## config.mk

```make
export PLATFORM = ihp-sg13g2
export DESIGN_NAME = bank_access_scheduler
export DESIGN_NICKNAME = d
export VERILOG_FILES = /design/src/rtl/bank_access_scheduler.sv
export SDC_FILE = /design/constraint.sdc
export NUM_CORES = 1
export LEC_CHECK = 0
export BUFFER_PORTS_ARGS = -buffer_cell sg13g2_buf_2
export CORE_ASPECT_RATIO = 2
export CORE_MARGIN = 22
export CORE_UTILIZATION = 50
export DETAILED_ROUTE_END_ITERATION = 10
export GPL_ROUTABILITY_DRIVEN = 0
export PLACE_DENSITY = 0.82
export SETUP_SLACK_MARGIN = 0.4
export SLEW_MARGIN = 20
export SYNTH_ARGS = -nofsm -noshare
export SYNTH_HDL_FRONTEND = slang
export SYNTH_SLANG_ARGS = --single-unit
```

## constraint.sdc

```tcl
create_clock -name i_clk -period 1.2 [get_ports i_clk]
set_clock_uncertainty 0.2 [all_clocks]
set_input_delay 0.12 -clock i_clk [delete_from_list [all_inputs] [get_ports i_clk]]
set_output_delay 0.12 -clock i_clk [all_outputs]
set_load 0.02 [all_outputs]
```

## src/rtl/bank_access_scheduler.sv

```systemverilog
// Dual-port scheduler in front of a 4-bank synchronous memory.
// Bank is picked by the two address MSBs; different-bank requests issue together,
// same-bank requests are arbitrated round-robin per bank. Read latency is 3 cycles.
module bank_access_scheduler #(
  parameter int unsigned DATA_WIDTH = 8,
  parameter int unsigned ADDR_WIDTH = 6,
  parameter int unsigned CNT_WIDTH  = 16
) (
  input  logic                                   i_clk,
  input  logic                                   i_rst,
  input  logic                                   i_a_valid,
  output logic                                   o_a_ready,
  input  logic                                   i_a_wen,
  input  logic [ADDR_WIDTH-1:0]                  i_a_addr,
  input  logic [DATA_WIDTH-1:0]                  i_a_wdata,
  output logic                                   o_a_rvalid,
  output logic [DATA_WIDTH-1:0]                  o_a_rdata,
  input  logic                                   i_b_valid,
  output logic                                   o_b_ready,
  input  logic                                   i_b_wen,
  input  logic [ADDR_WIDTH-1:0]                  i_b_addr,
  input  logic [DATA_WIDTH-1:0]                  i_b_wdata,
  output logic                                   o_b_rvalid,
  output logic [DATA_WIDTH-1:0]                  o_b_rdata,
  output logic [3:0]                             o_bank_en,
  output logic [3:0]                             o_bank_wen,
  output logic [4*(ADDR_WIDTH-2)-1:0]            o_bank_addr,
  output logic [4*DATA_WIDTH-1:0]                o_bank_wdata,
  input  logic [4*DATA_WIDTH-1:0]                i_bank_rdata,
  output logic [CNT_WIDTH-1:0]                   o_conflict_cnt
);

  localparam int unsigned NUM_BANKS   = 4;
  localparam int unsigned LOCAL_WIDTH = ADDR_WIDTH - 2;

  typedef struct packed {
    logic       rd;
    logic [1:0] bank;
  } rd_tag_t;

  logic [1:0]           sel_a;
  logic [1:0]           sel_b;
  logic                 conflict;
  logic                 grant_a;
  logic                 grant_b;
  logic [NUM_BANKS-1:0] prio;
  rd_tag_t              a_p0, a_p1, b_p0, b_p1;
  logic [DATA_WIDTH-1:0] bank_rd [NUM_BANKS];

  // Arbitration: prio[bank]=0 favours A, 1 favours B; nothing granted during reset
  always_comb begin
    sel_a    = i_a_addr[ADDR_WIDTH-1 -: 2];
    sel_b    = i_b_addr[ADDR_WIDTH-1 -: 2];
    conflict = i_a_valid & i_b_valid & (sel_a == sel_b);
    grant_a  = ~i_rst & i_a_valid & (~conflict | ~prio[sel_a]);
    grant_b  = ~i_rst & i_b_valid & (~conflict |  prio[sel_a]);
  end

  assign o_a_ready = grant_a;
  assign o_b_ready = grant_b;

  // Split the packed read-data bus into per-bank lanes
  always_comb begin
    for (int k = 0; k < NUM_BANKS; k++) begin
      bank_rd[k] = i_bank_rdata[k*DATA_WIDTH +: DATA_WIDTH];
    end
  end

  // Per-bank round-robin priority and saturating conflict counter
  always_ff @(posedge i_clk) begin
    if (i_rst) begin
      prio           <= '0;
      o_conflict_cnt <= '0;
    end else if (conflict) begin
      prio[sel_a] <= ~prio[sel_a];
      if (o_conflict_cnt != {CNT_WIDTH{1'b1}}) begin
        o_conflict_cnt <= o_conflict_cnt + CNT_WIDTH'(1);
      end
    end
  end

  // Bank lanes: strobes pulse for one cycle, addr/wdata hold when idle
  always_ff @(posedge i_clk) begin
    if (i_rst) begin
      o_bank_en    <= '0;
      o_bank_wen   <= '0;
      o_bank_addr  <= '0;
      o_bank_wdata <= '0;
    end else begin
      for (int k = 0; k < NUM_BANKS; k++) begin
        o_bank_en[k]  <= 1'b0;
        o_bank_wen[k] <= 1'b0;
        if (grant_a && (sel_a == 2'(k))) begin
          o_bank_en[k]                                  <= 1'b1;
          o_bank_wen[k]                                 <= i_a_wen;
          o_bank_addr[k*LOCAL_WIDTH +: LOCAL_WIDTH]     <= i_a_addr[LOCAL_WIDTH-1:0];
          o_bank_wdata[k*DATA_WIDTH +: DATA_WIDTH]      <= i_a_wdata;
        end else if (grant_b && (sel_b == 2'(k))) begin
          o_bank_en[k]                                  <= 1'b1;
          o_bank_wen[k]                                 <= i_b_wen;
          o_bank_addr[k*LOCAL_WIDTH +: LOCAL_WIDTH]     <= i_b_addr[LOCAL_WIDTH-1:0];
          o_bank_wdata[k*DATA_WIDTH +: DATA_WIDTH]      <= i_b_wdata;
        end
      end
    end
  end

  // Read-return pipeline: tag at strobe, tag at bank data, then registered return
  always_ff @(posedge i_clk) begin
    if (i_rst) begin
      a_p0       <= '0;
      a_p1       <= '0;
      b_p0       <= '0;
      b_p1       <= '0;
      o_a_rvalid <= 1'b0;
      o_b_rvalid <= 1'b0;
      o_a_rdata  <= '0;
      o_b_rdata  <= '0;
    end else begin
      a_p0.rd    <= grant_a & ~i_a_wen;
      a_p0.bank  <= sel_a;
      b_p0.rd    <= grant_b & ~i_b_wen;
      b_p0.bank  <= sel_b;
      a_p1       <= a_p0;
      b_p1       <= b_p0;
      o_a_rvalid <= a_p1.rd;
      o_b_rvalid <= b_p1.rd;
      if (a_p1.rd) begin
        o_a_rdata <= bank_rd[a_p1.bank];
      end
      if (b_p1.rd) begin
        o_b_rdata <= bank_rd[b_p1.bank];
      end
    end
  end

endmodule
```

## ihp-sg13g2_excerpts/config.mk

```make
# Excerpt of ihp-sg13g2/config.mk
# A value set with ?= is a default, which the design's own settings replace.
export DONT_USE_CELLS += \
sg13g2_lgcp_1 \
sg13g2_sighold \
sg13g2_slgcp_1 \
sg13g2_dfrbp_2
export IO_PLACER_V ?= Metal2
export IO_PLACER_H ?= Metal3
export CORE_MARGIN ?= 17.5
export PLACE_DENSITY ?= 0.65
export MIN_ROUTING_LAYER    ?= Metal2
export MAX_ROUTING_LAYER    ?= Metal5
```

## ihp-sg13g2_excerpts/tech.lef

```lef
# Excerpt of ihp-sg13g2/lef/sg13g2_tech.lef
LAYER Metal2
  TYPE ROUTING ;
  DIRECTION VERTICAL ;
  PITCH 0.48 ;
  WIDTH 0.20 ;
END Metal2
LAYER Metal3
  TYPE ROUTING ;
  DIRECTION HORIZONTAL ;
  PITCH 0.42 ;
  WIDTH 0.20 ;
END Metal3
LAYER Metal4
  TYPE ROUTING ;
  DIRECTION VERTICAL ;
  PITCH 0.48 ;
  WIDTH 0.20 ;
END Metal4
LAYER Metal5
  TYPE ROUTING ;
  DIRECTION HORIZONTAL ;
  PITCH 0.42 ;
  WIDTH 0.20 ;
END Metal5
# Excerpt of ihp-sg13g2/lef/sg13g2_stdcell.lef
SITE CoreSite
  CLASS CORE ;
  SIZE 0.48 BY 3.78 ;
END CoreSite
```

## ihp-sg13g2_excerpts/setRC.tcl

```tcl
# Excerpt of ihp-sg13g2/setRC.tcl
# kohm/um and pF/um, for estimates until the routed wires are extracted.
set_layer_rc -layer Metal2 -resistance 2.53519E-03 -capacitance 1.69121E-04
set_layer_rc -layer Metal3 -resistance 1.54329E-03 -capacitance 1.82832E-04
set_layer_rc -layer Metal4 -resistance 6.31424E-04 -capacitance 1.66454E-04
set_layer_rc -layer Metal5 -resistance 6.84051E-04 -capacitance 8.57431E-05
set_wire_rc -signal -resistance 2.07259E-03 -capacitance 1.73072E-04
set_wire_rc -clock -resistance 2.48603E-03 -capacitance 1.44812E-04
```

## ihp-sg13g2_excerpts/cells.lib

```liberty
/* Parts of the Liberty data used for synthesis and timing (excerpt, values as in the source).
   Cells: for some kinds of gate, the type with the most instances after synthesis of the first run.
   It also covers part of the worst setup path after synthesis of the first run. Some of that path's
   arcs have their delay table, with only the index points near the path's slews and loads. Other
   cells, attributes and tables are omitted. */
/* ihp-sg13g2/lib/sg13g2_stdcell_typ_1p20V_25C.lib */
library (sg13g2_stdcell_typ_1p20V_25C) {
  delay_model : table_lookup;
  capacitive_load_unit (1,pf);
  leakage_power_unit : "1pW";
  time_unit : "1ns";
  voltage_unit : "1V";
  nom_temperature : 25;
  nom_voltage : 1.2;
  operating_conditions (sg13g2_stdcell_typ_1p20V_25C) {
    process : 1;
    temperature : 25;
    voltage : 1.2;
  }
  lu_table_template (TIMING_DELAY_7x7ds1) {
    variable_1 : input_net_transition;
    variable_2 : total_output_net_capacitance;
  }
  cell (sg13g2_a21oi_1) {
    area : 9.072;
    cell_leakage_power : 114.477;
    pin (Y) {
      direction : "output";
      function : "!((A1*A2)+B1)";
      max_capacitance : 0.3;
    }
    pin (A1) {
      direction : "input";
      capacitance : 0.00301392;
    }
    pin (A2) {
      direction : "input";
      capacitance : 0.00304949;
    }
    pin (B1) {
      direction : "input";
      capacitance : 0.00287829;
    }
  }
  cell (sg13g2_and3_1) {
    area : 12.7008;
    pin (X) {
      direction : "output";
      function : "(A*B*C)";
      max_capacitance : 0.3;
      timing () {
        related_pin : "A";
        timing_sense : positive_unate;
        timing_type : combinational;
        cell_rise (TIMING_DELAY_7x7ds1) {
          index_1 ("0.0966, 0.174");
          index_2 ("0.001, 0.0234");
          values ( \
            "0.1217, 0.197818", \
            "0.144849, 0.222502" \
          );
        }
      }
    }
    pin (A) {
      direction : "input";
      capacitance : 0.00253572;
    }
    pin (B) {
      direction : "input";
      capacitance : 0.00251441;
    }
    pin (C) {
      direction : "input";
      capacitance : 0.00252248;
    }
  }
  cell (sg13g2_buf_2) {
    area : 9.072;
    pin (X) {
      direction : "output";
      function : "A";
      max_capacitance : 0.6;
      timing () {
        related_pin : "A";
        timing_sense : positive_unate;
        timing_type : combinational;
        cell_fall (TIMING_DELAY_7x7ds1) {
          index_1 ("0.0186, 0.0966");
          index_2 ("0.001, 0.0468, 0.078");
          values ( \
            "0.0610477, 0.122568, 0.157706", \
            "0.0973287, 0.160149, 0.195372" \
          );
        }
      }
    }
    pin (A) {
      direction : "input";
      capacitance : 0.00261926;
    }
  }
  cell (sg13g2_dfrbpq_1) {
    area : 48.9888;
    cell_leakage_power : 510.516;
    pin (Q) {
      direction : "output";
      function : "IQ";
      max_capacitance : 0.3;
      timing () {
        related_pin : "CLK";
        timing_sense : non_unate;
        timing_type : rising_edge;
        cell_rise (TIMING_DELAY_7x7ds1) {
          index_1 ("0.0186, 0.0966");
          index_2 ("0.001, 0.0234, 0.039");
          values ( \
            "0.156312, 0.221556, 0.264872", \
            "0.193883, 0.259702, 0.303134" \
          );
        }
      }
    }
    pin (CLK) {
      direction : "input";
      capacitance : 0.00276968;
    }
    pin (D) {
      direction : "input";
      capacitance : 0.00141962;
    }
    pin (RESET_B) {
      direction : "input";
      capacitance : 0.00508666;
    }
    ff (IQ,IQN) {
      clear : "RESET_B'";
      clocked_on : "CLK";
      next_state : "D";
    }
  }
  cell (sg13g2_inv_1) {
    area : 5.4432;
    cell_leakage_power : 63.0032;
    pin (Y) {
      direction : "output";
      function : "!(A)";
      max_capacitance : 0.3;
    }
    pin (A) {
      direction : "input";
      capacitance : 0.00286745;
    }
  }
  cell (sg13g2_nor3_1) {
    area : 9.072;
    cell_leakage_power : 95.0841;
    pin (Y) {
      direction : "output";
      function : "!(A+B+C)";
      max_capacitance : 0.3;
    }
    pin (A) {
      direction : "input";
      capacitance : 0.00301098;
    }
    pin (B) {
      direction : "input";
      capacitance : 0.00302226;
    }
    pin (C) {
      direction : "input";
      capacitance : 0.00289876;
    }
  }
  cell (sg13g2_nor4_1) {
    area : 10.8864;
    pin (Y) {
      direction : "output";
      function : "!(A+B+C+D)";
      max_capacitance : 0.3;
      timing () {
        related_pin : "C";
        timing_sense : negative_unate;
        timing_type : combinational;
        cell_rise (TIMING_DELAY_7x7ds1) {
          index_1 ("0.0186, 0.0966");
          index_2 ("0.001, 0.0234");
          values ( \
            "0.0976314, 0.364548", \
            "0.121566, 0.390387" \
          );
        }
      }
    }
    pin (A) {
      direction : "input";
      capacitance : 0.00298675;
    }
    pin (B) {
      direction : "input";
      capacitance : 0.003003;
    }
    pin (C) {
      direction : "input";
      capacitance : 0.00297233;
    }
    pin (D) {
      direction : "input";
      capacitance : 0.00283259;
    }
  }
  cell (sg13g2_o21ai_1) {
    area : 9.072;
    cell_leakage_power : 126.64;
    pin (Y) {
      direction : "output";
      function : "!((A1+A2)*B1)";
      max_capacitance : 0.3;
    }
    pin (A1) {
      direction : "input";
      capacitance : 0.00337155;
    }
    pin (A2) {
      direction : "input";
      capacitance : 0.0033406;
    }
    pin (B1) {
      direction : "input";
      capacitance : 0.00320963;
    }
  }
}
```

==> Word level (Yosys, flattened, before mapping) <==
Cells that the tools add are included.
{ "totals": {"regBits": 106, "input_bits": 66, "output_inout_bits": 92, "word_cells": 113} }
{ "classes": {"addsub": 1, "magnitude_cmp": 4, "eq_ne": 8, "muxes": 43, "bitwise_logic": 17, "n_reduce_logical": 16} }
{ "op_table": {"columns": ["op", "count"], "rows": [
  ["$mux W8", 12],
  ["$bmux W8 S2", 2],
  ["$mux W4", 8],
  ["$mux W1", 18],
  ["$add A16 B1 Y16 const B", 1],
  ["$ne A16 B16 Y1 const B", 1],
  ["$logic_and A1 B1 Y1", 9],
  ["$and A1 B1 Y1", 8],
  ["$eq A2 B2 Y1 const B", 4],
  ["$reduce_bool A2 Y1", 4],
  ["$ge A3 B3 Y1 const B", 2],
  ["$not A2 Y3", 2],
  ["$not A1 Y1", 5],
  ["$bwmux W4", 1],
  ["$eq A2 B1 Y1 const B", 2],
  ["$logic_not A2 Y1", 2],
  ["$lt A2 B3 Y1 const B", 1],
  ["$bmux W1 S2", 1],
  ["$demux W1 S2", 1],
  ["$eq A2 B2 Y1", 1],
  ["$ge A2 B1 Y1 const B", 1],
  ["$or A1 B1 Y1", 2],
  ["$reduce_and A2 Y1", 1]
]} }

==> Longest topological paths before layout <==
Gate-level depths: netlist of the first run.
{ "logic_depth": {"depth_word": 8, "depth_mapped": 8, "depth_no_buf": 5} }

==> Least setup slack after synthesis of the first run <==
No wires, ideal clock.
{ "synth_timing": {"path_type": "register to register", "startpoint": "register o_conflict_cnt[0]", "endpoint": "register o_conflict_cnt[9]", "setup_time_ns": 0.122, "arrival_ns": 1.023, "required_ns": 0.878, "setup_slack_ns": -0.145, "stages_incl_launch_ff": 7, "n_path_buf": 2, "period_less_slack_ns": 1.345, "path_cell_list": "dfrbpq_1 and3_1 buf_1 nand3_1 buf_2 nor4_1 mux2_1"} }
{ "synth_via": {"elab_chain_cells": 2, "elab_cells_between_ends": 3} }
{ "synth_rtl": {"columns": ["item", "line", "source"], "rows": [
  ["start: declaration", "30", "output logic [CNT_WIDTH-1:0] o_conflict_cnt"],
  ["start signal: assignment", "77", "o_conflict_cnt <= o_conflict_cnt + CNT_WIDTH'(1);"],
  ["branches (longest 2 deep; another with $add A16 B1 Y16)", null, null]
]} }
Parallel ways; which one is timed is not known.
A chain may end at the register's enable or synchronous reset.

==> Worst setup path after layout of the first run <==
{ "layout_timing": {"startpoint": "input port i_a_addr[4]", "endpoint": "register o_conflict_cnt[8]"} }
{ "layout_via": {"elab_chain_cells": 3} }
{ "layout_rtl": {"columns": ["item", "line", "source"], "rows": [
  ["start: declaration", "14", "input logic [ADDR_WIDTH-1:0] i_a_addr,"],
  ["$eq A2 B2 Y1", "54", "conflict = i_a_valid & i_b_valid & (sel_a == sel_b);"],
  ["$and A1 B1 Y1", "54", null],
  ["$reduce_and A2 Y1 (no line)", null, null]
]} }
No other way between the ends.

==> Cells and area after synthesis of the first run, for the excerpt's cell types <==
{ "synth_cell_usage": {"columns": ["cell_type", "count", "area_um2"], "rows": [
  ["dfrbpq_1", 106, 5192.8],
  ["a21oi_1", 89, 807.4],
  ["o21ai_1", 71, 644.1],
  ["inv_1", 64, 348.4],
  ["nor3_1", 55, 499.0],
  ["buf_2", 28, 254.0],
  ["nor4_1", 7, 76.2],
  ["and3_1", 2, 25.4],
  ["types not in the excerpt (25)", 255, 3440.0],
  ["total", 677, 11287.3]
]} }

==> Cell delays on the worst setup path before layout of the first run <==
No wires, ideal clock.
{ "synth_path_start": {"path_type": "register to register", "launch_clock_arrival_ns": 0.0000} }
{ "synth_path_arcs": {"columns": ["cell_type", "arc", "edge_in_out", "in_slew_ns", "fanout", "output_load_pF", "arc_delay_ns", "t_out_ns"], "rows": [
  ["dfrbpq_1", "CLK->Q", "rise->rise", 0.0000, 7, 0.0362, 0.2480, 0.2480],
  ["and3_1", "A->X", "rise->rise", 0.1544, 1, 0.0023, 0.1434, 0.3914],
  ["buf_1", "A->X", "rise->rise", 0.0331, 5, 0.0150, 0.0971, 0.4885],
  ["nand3_1", "B->Y", "rise->fall", 0.0707, 1, 0.0026, 0.0806, 0.5691],
  ["buf_2", "A->X", "fall->fall", 0.0705, 6, 0.0203, 0.1114, 0.6805],
  ["nor4_1", "C->Y", "fall->rise", 0.0449, 1, 0.0051, 0.1546, 0.8351],
  ["mux2_1", "S->X", "rise->fall", 0.1508, 1, 0.0014, 0.1882, 1.0233]
]} }
{ "synth_capture": {"arrival_ns": 1.0233, "required_ns": 0.8782, "setup_slack_ns": -0.1451} }

==> implementation parameters, run 1 <==
Parameter                              Value

Status
  Status ... finished, violations left
  Failing checks ... negative hold slack, max-fanout violations, negative setup slack

Clock network
  Total clock sinks ... around 110
  Number of H-tree branching levels ... 4
  Number of hold buffers added after CTS ... 9
  Reg clk slew, reported paths ... 0.03 ns
  Number of buffers added by the clock tree synthesis step ... 17
  Skew-Pair Late Insertion Delay ... about 0.31 ns
  Worst-case clock buffer depth ... 2
  Clock tree from TritonCTS ... done
  Clock Tree Root ... buf_8

Place
  Placed Cells ... 1037
  Post-Place Worst Slack ... -0.2392 ns
  Number of buffers added on ports ... ~160
  HPWL Detailed ... 24870 um
  Total placed instance area ... around 0.014 mm^2

Floorplan
  Die extent in x ... ~150 um
  Well tap count ... 0
  Die Y ... ~260 um
  Standard-cell row count ... 56
  Die footprint ... 0.03853 mm^2
  Area of the core ... between 0.02 and 0.025 mm^2
  I/O pin count ... ~160
  Effective utilization at floorplan ... around 50%

Cells and area
  Nets ... between 1000 and 1500
  Number of diodes added for antenna fixing ... 0
  Area added between synthesis and finish ... 70.87%
  Share of final-layout standard cells stronger than drive strength 1 ... between 40% and 50%
  Count of placed standard cells in the final layout, fillers left out ... around 1200
  Post-layout instance area ... roughly 0.019 mm^2

Global route
  Number of global-route vias before repair ... roughly 6900
  Global-route total usage across every layer ... between 10% and 20%
  Antenna violations before repair ... 0
  Remaining global-route overflow ... 0
  First-pass GRT wire length ... around 55000 um
  Largest net degree at the start of global routing ... 17

Synth
  Sequential share of the synthesized area ... approximately 46%
  Post-synthesis instance area ... between 0.01 and 0.015 mm^2
  Cells after synthesis ... 677
  Average instance area after synthesis ... 16.67 um^2
  Distinct cell type count of the synthesized netlist ... 33
  Synthesis warning total ... 1
  Post-synthesis register bit count ... roughly 110

Timing
  Peak clock frequency supported by timing ... 695.5 MHz
  Min setup slack post-route ... -0.2378 ns
  Normalized max-slew margin ... 90.23%
  Final cycle utilization of the critical path ... 119.8%
  Max-slew violations ... 0
  Final worst path period need ... about 1.4 ns
  Setup repair after global routing missed its margin ... true
  Worst Hold Margin ... -0.1268 ns
  Max-fanout violation count ... 1
  Worst-margin pin slew ... ~0.25 ns
  Final setup fails ... 55
  Final-report hold violation count ... 36

Power
  Total power draw ... 9751 uW
  P per Cell Area ... slightly above 500 mW/mm^2
  Worst IR drop on VDD ... between 8000 and 9000 uV
  Static Leak ... 0.4551 uW

Critical path
  Critical path data arrival time ... about 1.4 ns
  Setup crit start kind ... input pin
  R2R setup slack ... -0.23 ns
  Endpoint kind of the worst setup timing path ... register
  Worst Reg-to-Reg Cells ... 8
  Critical path peak fanout ... 6
  Worst setup path category ... in2reg
  Worst EP required ... roughly 1.2 ns

Detailed routing
  Post-detailed-route wirelength per cell ... a little under 40 um
  DRC ... 0
  Number of iterations in the first detailed-routing pass ... 5
  Detail-routed via count per cell ... between 6 and 7
  DRC violation total after the first TritonRoute iteration ... just over 900
  Total detailed-routing wirelength ... around 47000 um
  Final antenna-violating net count ... 0
  Count of vias placed by the detailed router ... a little over 8000

Worst hold path
  Kind of path behind the tightest hold check ... in2reg
  Instance count along the most critical hold path ... 3

Job
  Max-cap viol count ... 0
==> area by class of cell <==
type	count	area (um^2)
multi-input cells	428	5196
repair buffers	455	6722
fillers	630	3168
tie cells	106	769.3
clock buffers	26	814.7
inverters	64	384.7
flip-flops and latches	106	5367
clock inverters	6	32.66
==> metal layers <==
metal	up-vias	routed length, um	track usage [%]
Metal1	3428	-	-
Metal2	3838	22330	37.90
Metal3	881	15340	14.93
Metal4	22	8911	4.131
Metal5	-	57	0
==> final timing paths <==
check,from,to
setup / recovery,i_a_addr[4],o_conflict_cnt[8]
hold / removal,i_b_addr[4],b_p0[0]
hold reg to reg,a_p0[2],a_p1[2]
setup reg to reg,o_conflict_cnt[7],o_conflict_cnt[8]
==> sequential cells by signal (all words and copies together) (netlist names) <==
name	count
o_bank_addr	16
o_a_rdata	8
o_conflict_cnt	16
b_p0	3
b_p1	3
a_p1	3
o_a_rvalid	1
o_bank_wen	4
o_bank_en	4
prio	4
a_p0	3
o_b_rvalid	1
o_b_rdata	8
o_bank_wdata	32
==> Yosys cell counts, drive strengths merged <==
library cell	n	area, um^2
a21o	2	25.40
a21oi	90	821.9
a221oi	40	580.6
a22oi	3	32.55
and2	3	27.22
and3	2	25.40
and4	4	58.06
buf	78	997.9
dfrbpq	106	5193
inv	64	348.4
mux2	7	127.0
mux4	17	647.7
nand2	11	79.83
nand2b	3	27.22
nand3	14	127.0
nand3b	3	38.10
nand4	14	152.4
nor2	30	217.7
nor2b	41	372.0
nor3	57	531.6
nor4	9	119.8
o21ai	71	644.1
or2	3	27.22
tiehi	1	7.258
xnor2	2	29.03
xor2	2	29.03
==> cells in the final DEF (no fill, tap or decap), types with 17 or more instances in the layout <==
cell type,count
tiehi,106
buf_1,165
buf_8,127
mux4_1,17
o21ai_1,71
inv_1,64
nor2b_1,37
buf_4,34
a21oi_2,42
buf_2,108
a21oi_1,48
a221oi_1,40
dfrbpq_2,96
buf_16,38
nor3_1,44
==> cell families after synthesis <==
group                  Yosys count  synth area share (%)
multiplexers                    24                 6.864
AND/OR/NAND/NOR                194                 15.98
XOR/XNOR                         4                0.5144
other                            1               0.06430
flip-flops                     106                 46.01
AO/OA/AOI/OAI                  206                 18.65
buffers and inverters          142                 11.93
==> metrics by stage <==
step / setup TNS [ns] / hold WS, ns / util (%)
global placement: -10.59 / 0.04830 / 64.53
detailed placement: -12.19 / 0.05101 / 64.53
CTS: -0.4398 / -0.1573 / 80.66
finish: -4.995 / -0.1268 / 85.89
global route: -7.621 / -0.1544 / 85.89
floorplan: -0.7718 / -0.02722 / -
==> power breakdown <==
group	switching, uW	internal [uW]
clock network	1240	2100
logic	670	669
registers	84.0	4990
==> worst max-delay path, stage by stage <==
cell	delay, ns
buf_16	0.06
xnor2_1	0.14
buf_8	0.12
nand3_1	0.13
buf_1	0.10
buf_1	0.06
buf_1	0.07
buf_2	0.08
buf_8	0.09
nor4_2	0.21
mux2_1	0.22
==> repair_timing <==
action / CTS / global route
endpoints found under the hold margin: 64 / 38
resized for setup: 279 / 105
pin swaps: 44 / 55
endpoints found under the setup margin: 195 / 195
setup buffers: 63 / 50
Power figures use the tool's default switching activity.
==> run 2: changes to the inputs <==
--- a/config.mk
+++ b/config.mk
@@ -7,13 +7,13 @@
 export LEC_CHECK = 0
 export BUFFER_PORTS_ARGS = -buffer_cell sg13g2_buf_2
 export CORE_ASPECT_RATIO = 2
-export CORE_MARGIN = 22
-export CORE_UTILIZATION = 50
+export CORE_MARGIN = 30
+export CORE_UTILIZATION = 55
 export DETAILED_ROUTE_END_ITERATION = 10
 export GPL_ROUTABILITY_DRIVEN = 0
-export PLACE_DENSITY = 0.82
+export PLACE_DENSITY = 0.86
 export SETUP_SLACK_MARGIN = 0.4
-export SLEW_MARGIN = 20
+export SLEW_MARGIN = 15
 export SYNTH_ARGS = -nofsm -noshare
 export SYNTH_HDL_FRONTEND = slang
 export SYNTH_SLANG_ARGS = --single-unit
==> constraint.sdc (replaced) <==
create_clock -name i_clk -period 1.4 [get_ports i_clk]
set_clock_uncertainty 0.2 [all_clocks]
set_input_delay 0.14 -clock i_clk [delete_from_list [all_inputs] [get_ports i_clk]]
set_output_delay 0.14 -clock i_clk [all_outputs]
set_load 0.02 [all_outputs]
==> run 2 against run 1 <==
  * The run ends with max-fanout violations, negative setup slack unresolved
  * Sequential share of layout area is 1.7 points higher
  * Clock power is 16% lower
  * Sequential cell count stayed put
  * Total power is 17% lower
  * Non-clock buffer count is 58 lower
  * Highest routed layer unchanged
==> implementation parameters, run 2 (synthesis gave the netlist of run 1 again) <==
Parameter                              Value

Status
  Status ... finished, violations left
  Failing checks ... max-fanout violations, negative setup slack

Floorplan
  Standard-cell row count ... 53
  Die extent in x ... between 150 and 200 um
  I/O pin count ... 158
  Area of the core ... around 0.020 mm^2
  Die footprint ... ~0.042 mm^2
  Well tap count ... 0
  Die Y ... approximately 260 um
  Effective utilization at floorplan ... 55.89%

Cells and area
  Area added between synthesis and finish ... 57.63%
  Largest register FFs ... 32
  Share of final-layout standard cells stronger than drive strength 1 ... between 30 and 40%
  Commonest cells after routing, fill and taps aside ... buf_2, buf_1, tiehi
  Biggest registers after layout ... o_bank_wdata: 32 flops, o_bank_addr: 16 flops, o_conflict_cnt: 16 flops
  Nets ... around 1200
  Count of placed standard cells in the final layout, fillers left out ... between 1000 and 1500
  Number of diodes added for antenna fixing ... 0
  Sequential cell area ... approximately 0.0052 mm^2
  Leading cell type in the layout, fill and taps excluded ... buf_2
  Fill cells ... around 490
  Register with the highest flop count ... o_bank_wdata
  Multi-input gate area in the final layout ... approximately 0.0052 mm^2

Place
  Number of buffers added on ports ... ~160
  Placed Cells ... 986
  Post-Place Worst Slack ... -0.1468 ns
  HPWL Detailed ... roughly 25000 um

Global route
  Remaining global-route overflow ... 0
  First-pass GRT wire length ... between 50000 and 60000 um
  Global-route total usage across every layer ... between 10% and 20%
  Antenna violations before repair ... 0
  Largest net degree at the start of global routing ... 17
  Number of global-route vias before repair ... 6562

Timing
  Final cycle utilization of the critical path ... 100.3%
  Max-fanout violation count ... 1
  Min setup slack post-route ... -0.003636 ns
  Peak clock frequency supported by timing ... about 710 MHz
  Normalized max-slew margin ... between 90% and 100%
  Final worst path period need ... roughly 1.4 ns
  Final setup fails ... 1
  Fin Setup TNS ... -0.003636 ns
  Worst-margin pin slew ... 0.2397 ns
  Final-report hold violation count ... 0
  Max-slew violations ... 0
  Setup repair after global routing missed its margin ... true

Clock network
  Number of H-tree branching levels ... 4
  Clock Tree Root ... buf_8
  Worst-case clock buffer depth ... 2
  Skew-Pair Late Insertion Delay ... slightly above 0.3 ns
  Reg clk slew, reported paths ... 0.03 ns
  Number of buffers added by the clock tree synthesis step ... 17
  Clock tree from TritonCTS ... done
  Total clock sinks ... ~110

Job
  Max-cap viol count ... 0

Power
  Worst IR drop on VDD ... ~7400 uV
  P per Cell Area ... between 400 and 500 mW/mm^2
  Static Leak ... 0.3755 uW

Detailed routing
  DRC violation total after the first TritonRoute iteration ... just under 1000
  Post-detailed-route wirelength per cell ... roughly 37 um
  Total detailed-routing wirelength ... between 40000 and 50000 um
  Count of vias placed by the detailed router ... roughly 7800
  DRC ... 0
  Number of iterations in the first detailed-routing pass ... 5
  Detail-routed via count per cell ... about 6.9
  Final antenna-violating net count ... 0

Critical path
  Worst Reg-to-Reg Cells ... 6
  Reg-to-reg critical path startpoint ... o_conflict_cnt[10]
  Critical path peak fanout ... 2
  Critical path data arrival time ... 1.06 ns
  Worst setup path category ... reg2out
  Worst EP required ... approximately 1.1 ns
  R2R setup slack ... 0.03 ns
  R2r endpoint ... o_conflict_cnt[12]
  Endpoint kind of the worst setup timing path ... output port
  Setup crit start kind ... register

Worst hold path
  Terminating pin of the worst hold path ... o_a_rdata[3]
  Instance count along the most critical hold path ... 4
  Hold wc startpoint ... i_bank_rdata[3]
  Kind of path behind the tightest hold check ... in2reg
## run 2: changes by cell type in the layout (fill, tap and decap cells not counted), sizes merged
cell         before  now
buf             472  397
dlygate4sd3       9   26
## run 2: through the flow
stage | utilization [%] | area (um^2) | hold WS, ns | total power, uW
2_1_floorplan | - | 12350 | -0.007221 | 4745
3_3_place_gp | 68.30 | 13790 | 0.04773 | 5013
3_5_place_dp | 68.34 | 13800 | 0.04975 | 5034
4_1_cts | 80.40 | 16240 | 0.001477 | 7881
5_1_grt | 88.10 | 17790 | 0.01398 | 8249
6_report | 88.10 | 17790 | 0.04436 | 8061
## run 2: layer usage
layer,share of wire (%),vias up,global-route usage [%],wire length [um]
Metal5,0.54,-,0,230
Metal1,-,3314,-,-
Metal2,48,3657,29.88,20310
Metal3,36,758,13.97,15110
Metal4,16,40,2.782,6723
## run 2: report_power, final
part | switching, uW | internal [uW] | total (uW)
clock network | 988 | 1800 | 2790
registers | 49.3 | 4250 | 4300
logic | 547 | 429 | 977
## run 2: worst max path at each step
| stage | endpoint | start | slack, ns | cells after the start |
|---|---|---|---|---|
| floorplan | o_conflict_cnt[0] | o_conflict_cnt[9] | 0.14 | 5 |
| global placement | o_bank_wdata[1] | i_b_addr[4] | -0.07 | 8 |
| detailed placement | o_bank_wdata[26] | i_a_addr[5] | -0.15 | 9 |
| CTS | o_b_ready | prio[3] | 0.02 | 5 |
| global route | o_b_ready | prio[0] | -0.07 | 5 |
| finish | o_b_ready | prio[3] | -0.004 | 5 |
## run 2: layout make-up
type,count,area share [%]
Clock buffer,26,4.579
Clock inverter,6,0.1836
Inverter,64,1.999
Multi-Input combinational cell,428,29.37
Sequential cell,106,29.49
Tie cell,106,4.324
Timing Repair Buffer,397,30.05
## run 2: what timing repair did
item | in CTS | in global routing
endpoints found under the setup margin | 97 | 116
gates resized for setup | 94 | 156
hold buffers | 26 | 1
setup buffers | 59 | 29
endpoints found under the hold margin | 60 | 1
pin swaps | 50 | 54
## run 2: critical path, cell delays in order (launching register included)
cell	delay [ns]
dfrbpq_2	0.19
mux4_1	0.22
o21ai_1	0.10
buf_2	0.13
inv_4	0.03
buf_8	0.08
==> run 3: changes to the inputs <==
--- a/config.mk
+++ b/config.mk
@@ -8,10 +8,10 @@
 export BUFFER_PORTS_ARGS = -buffer_cell sg13g2_buf_2
 export CORE_ASPECT_RATIO = 2
 export CORE_MARGIN = 30
-export CORE_UTILIZATION = 55
+export CORE_UTILIZATION = 60
 export DETAILED_ROUTE_END_ITERATION = 10
 export GPL_ROUTABILITY_DRIVEN = 0
-export PLACE_DENSITY = 0.86
+export PLACE_DENSITY = 0.92
 export SETUP_SLACK_MARGIN = 0.4
 export SLEW_MARGIN = 15
 export SYNTH_ARGS = -nofsm -noshare
==> constraint.sdc (replaced) <==
create_clock -name i_clk -period 1.7 [get_ports i_clk]
set_clock_uncertainty 0.2 [all_clocks]
set_input_delay 0.17 -clock i_clk [delete_from_list [all_inputs] [get_ports i_clk]]
set_output_delay 0.17 -clock i_clk [all_outputs]
set_load 0.02 [all_outputs]
==> run 3 against run 2 <==
  * The flow finishes with violations (max-fanout violations)
  * Clock-buffer cell count did not move
  * Final area fell by 16%
  * Sequential power fell by 18%
  * Routed wire length fell by 22%
  * Hold slack improved by 0.014 ns
  * Non-clock buffer count fell by 89
  * Die area fell by 5.9%
  * Combinational power fell by 36%
  * Register-to-register slack improved by 0.35 ns
  * Critical path depth rose by 2
  * Global-route usage fell by 0.64 points
  * Highest routed layer unchanged
==> implementation parameters, run 3 (synthesis gave the netlist of run 1 again) <==
Parameter                              Value

Status
  Status ... finished, violations left
  Failing checks ... max-fanout violations

Detailed routing
  Detail-routed via count per cell ... roughly 6.4
  DRC violation total after the first TritonRoute iteration ... 810
  DRC ... 0
  Final antenna-violating net count ... 0
  Total detailed-routing wirelength ... between 30000 and 40000 um
  Post-detailed-route wirelength per cell ... between 30 and 40 um
  Count of vias placed by the detailed router ... 6702
  Number of iterations in the first detailed-routing pass ... 5

Place
  Placed Cells ... roughly 940
  Number of buffers added on ports ... between 150 and 200
  HPWL Detailed ... 24610 um

Clock network
  Clock Tree Root ... buf_8
  Worst-case clock buffer depth ... 2
  Clock tree from TritonCTS ... done
  Skew-Pair Late Insertion Delay ... approximately 0.3 ns
  Number of H-tree branching levels ... 4
  Number of buffers added by the clock tree synthesis step ... 17
  Total clock sinks ... between 100 and 150
  Reg clk slew, reported paths ... approximately 0.03 ns

Cells and area
  Number of diodes added for antenna fixing ... 0
  Largest register FFs ... 32
  Fill cells ... approximately 680
  Commonest cells after routing, fill and taps aside ... buf_2, buf_1, tiehi
  Leading cell type in the layout, fill and taps excluded ... buf_2
  Nets ... 1097
  Biggest registers after layout ... o_bank_wdata: 32 flops, o_bank_addr: 16 flops, o_conflict_cnt: 16 flops
  Count of placed standard cells in the final layout, fillers left out ... ~1000
  Area added between synthesis and finish ... 32.41%
  Share of final-layout standard cells stronger than drive strength 1 ... between 20 and 25%
  Register with the highest flop count ... o_bank_wdata

Critical path
  R2r endpoint ... o_conflict_cnt[9]
  Reg-to-reg critical path startpoint ... o_conflict_cnt[1]
  Worst setup path category ... in2out
  Critical path data arrival time ... around 1 ns
  Worst EP required ... ~1.3 ns
  Critical path peak fanout ... 8
  R2R setup slack ... ~0.38 ns
  Worst Reg-to-Reg Cells ... 5
  Endpoint kind of the worst setup timing path ... output port
  Setup crit start kind ... input pin

Timing
  Normalized max-slew margin ... 84.35%
  Fin Setup TNS ... 0 ns
  Worst-margin pin slew ... ~0.39 ns
  Peak clock frequency supported by timing ... between 700 and 800 MHz
  Max-fanout violation count ... 1
  Max-slew violations ... 0
  Final cycle utilization of the critical path ... 81.80%
  Setup repair after global routing missed its margin ... true
  Final setup fails ... 0
  Final-report hold violation count ... 0
  Worst Hold Margin ... between 0.05 and 0.06 ns
  Final worst path period need ... 1.391 ns

Global route
  Global-route total usage across every layer ... between 10% and 20%
  Metal4 usage in global routing ... under 10%
  Antenna violations before repair ... 0
  Metal3 global-route usage ... around 14%
  Remaining global-route overflow ... 0
  GR Metal2 Demand/Resource ... approximately 27%
  First-pass GRT wire length ... between 40000 and 50000 um
  Number of global-route vias before repair ... between 5000 and 6000
  Most congested layer reported by global routing ... Metal2
  Largest net degree at the start of global routing ... 17

Floorplan
  Area of the core ... 0.01860 mm^2
  Well tap count ... 0
  Die extent in x ... ~160 um
  I/O pin count ... 158
  Effective utilization at floorplan ... between 60 and 70%
  Standard-cell row count ... 51
  Die footprint ... 0.03987 mm^2
  Die Y ... 254.0 um

Power
  Static Leak ... about 0.35 uW
  Share of total power in the clock network ... a little over a third
  Cell internal pwr ... about 5200 uW
  Total power draw ... between 6000 and 7000 uW
  Switching share of power ... a little under a fifth
  Sequential group share of total power ... 55.2%
  Switching power total ... 1166 uW
  Portion of total power attributed to combinational logic ... 9.8%
  Worst IR drop on VDD ... 6659 uV
  P per Cell Area ... 428.2 mW/mm^2

Worst hold path
  Terminating pin of the worst hold path ... a_p1[2]
  Hold wc startpoint ... i_rst
  Instance count along the most critical hold path ... 3
  Kind of path behind the tightest hold check ... in2reg

Job
  Max-cap viol count ... 0
run 3: cell types whose count changed in the layout (fill, tap and decap cells not counted), sizes merged:
cell | before | now
buf | 397 | 309
dlygate4sd3 | 26 | 25
run 3: stage by stage:
stage	util (%)	instance area, um^2	setup WS (ns)
final	80.35	14950	0.3094
after global routing	80.35	14950	0.2387
after CTS	78.27	14560	0.3051
after detailed placement	70.62	13130	0.07914
after global placement	70.62	13130	0.1156
after floorplan	-	12050	0.4102
run 3: how the worst max path moves through the flow:
stage	from	endpoint	slack, ns	cells after the start
3_3_place_gp	i_b_addr[5]	o_bank_addr[8]	0.12	7
3_5_place_dp	i_b_addr[5]	o_bank_addr[8]	0.08	7
6_report	i_a_addr[4]	o_b_ready	0.31	7
2_1_floorplan	o_conflict_cnt[1]	o_conflict_cnt[9]	0.41	6
5_1_grt	i_a_addr[4]	o_b_ready	0.24	7
4_1_cts	prio[3]	o_b_ready	0.31	4
run 3: layer usage:
layer,routed length (um),vias to the layer above
Metal1,-,3122
Metal2,15760,3042
Metal3,12880,534
Metal4,4278,4
Metal5,4,-
run 3: cell type report:
type / count / area, um^2 / share of cell area, %
flip-flops and latches: 106 / 5224 / 34.95
multi-input cells: 428 / 4841 / 32.39
clock buffers: 26 / 814.7 / 5.451
repair buffers: 308 / 2916 / 19.51
clock inverters: 6 / 32.66 / 0.2185
inverters: 64 / 348.4 / 2.331
tie cells: 106 / 769.3 / 5.148
run 3: power by group through the flow:
| stage | Sequential, uW | Combinational, uW | Clock [uW] |
|---|---|---|---|
| 2_1_floorplan | 3590 | 298 | 0 |
| 3_3_place_gp | 3560 | 528 | 0 |
| 3_5_place_dp | 3560 | 541 | 0 |
| 4_1_cts | 3530 | 587 | 2260 |
| 5_1_grt | 3540 | 672 | 2340 |
| 6_report | 3540 | 625 | 2240 |
run 3: worst max-delay path: stages:
cell and delay, ns:
buf_2 0.12, xnor2_1 0.14, buf_2 0.15, nand3_1 0.11, o21ai_1 0.16, inv_1 0.09
buf_8 0.09
run 3: what timing repair did:
action / CTS / global route
resized for setup: 18 / 27
setup buffers: 12 / 32
hold buffers: 24 / 1
endpoints found under the setup margin: 25 / 52
hold endpoints to repair: 58 / 1
pin swaps: 6 / 16
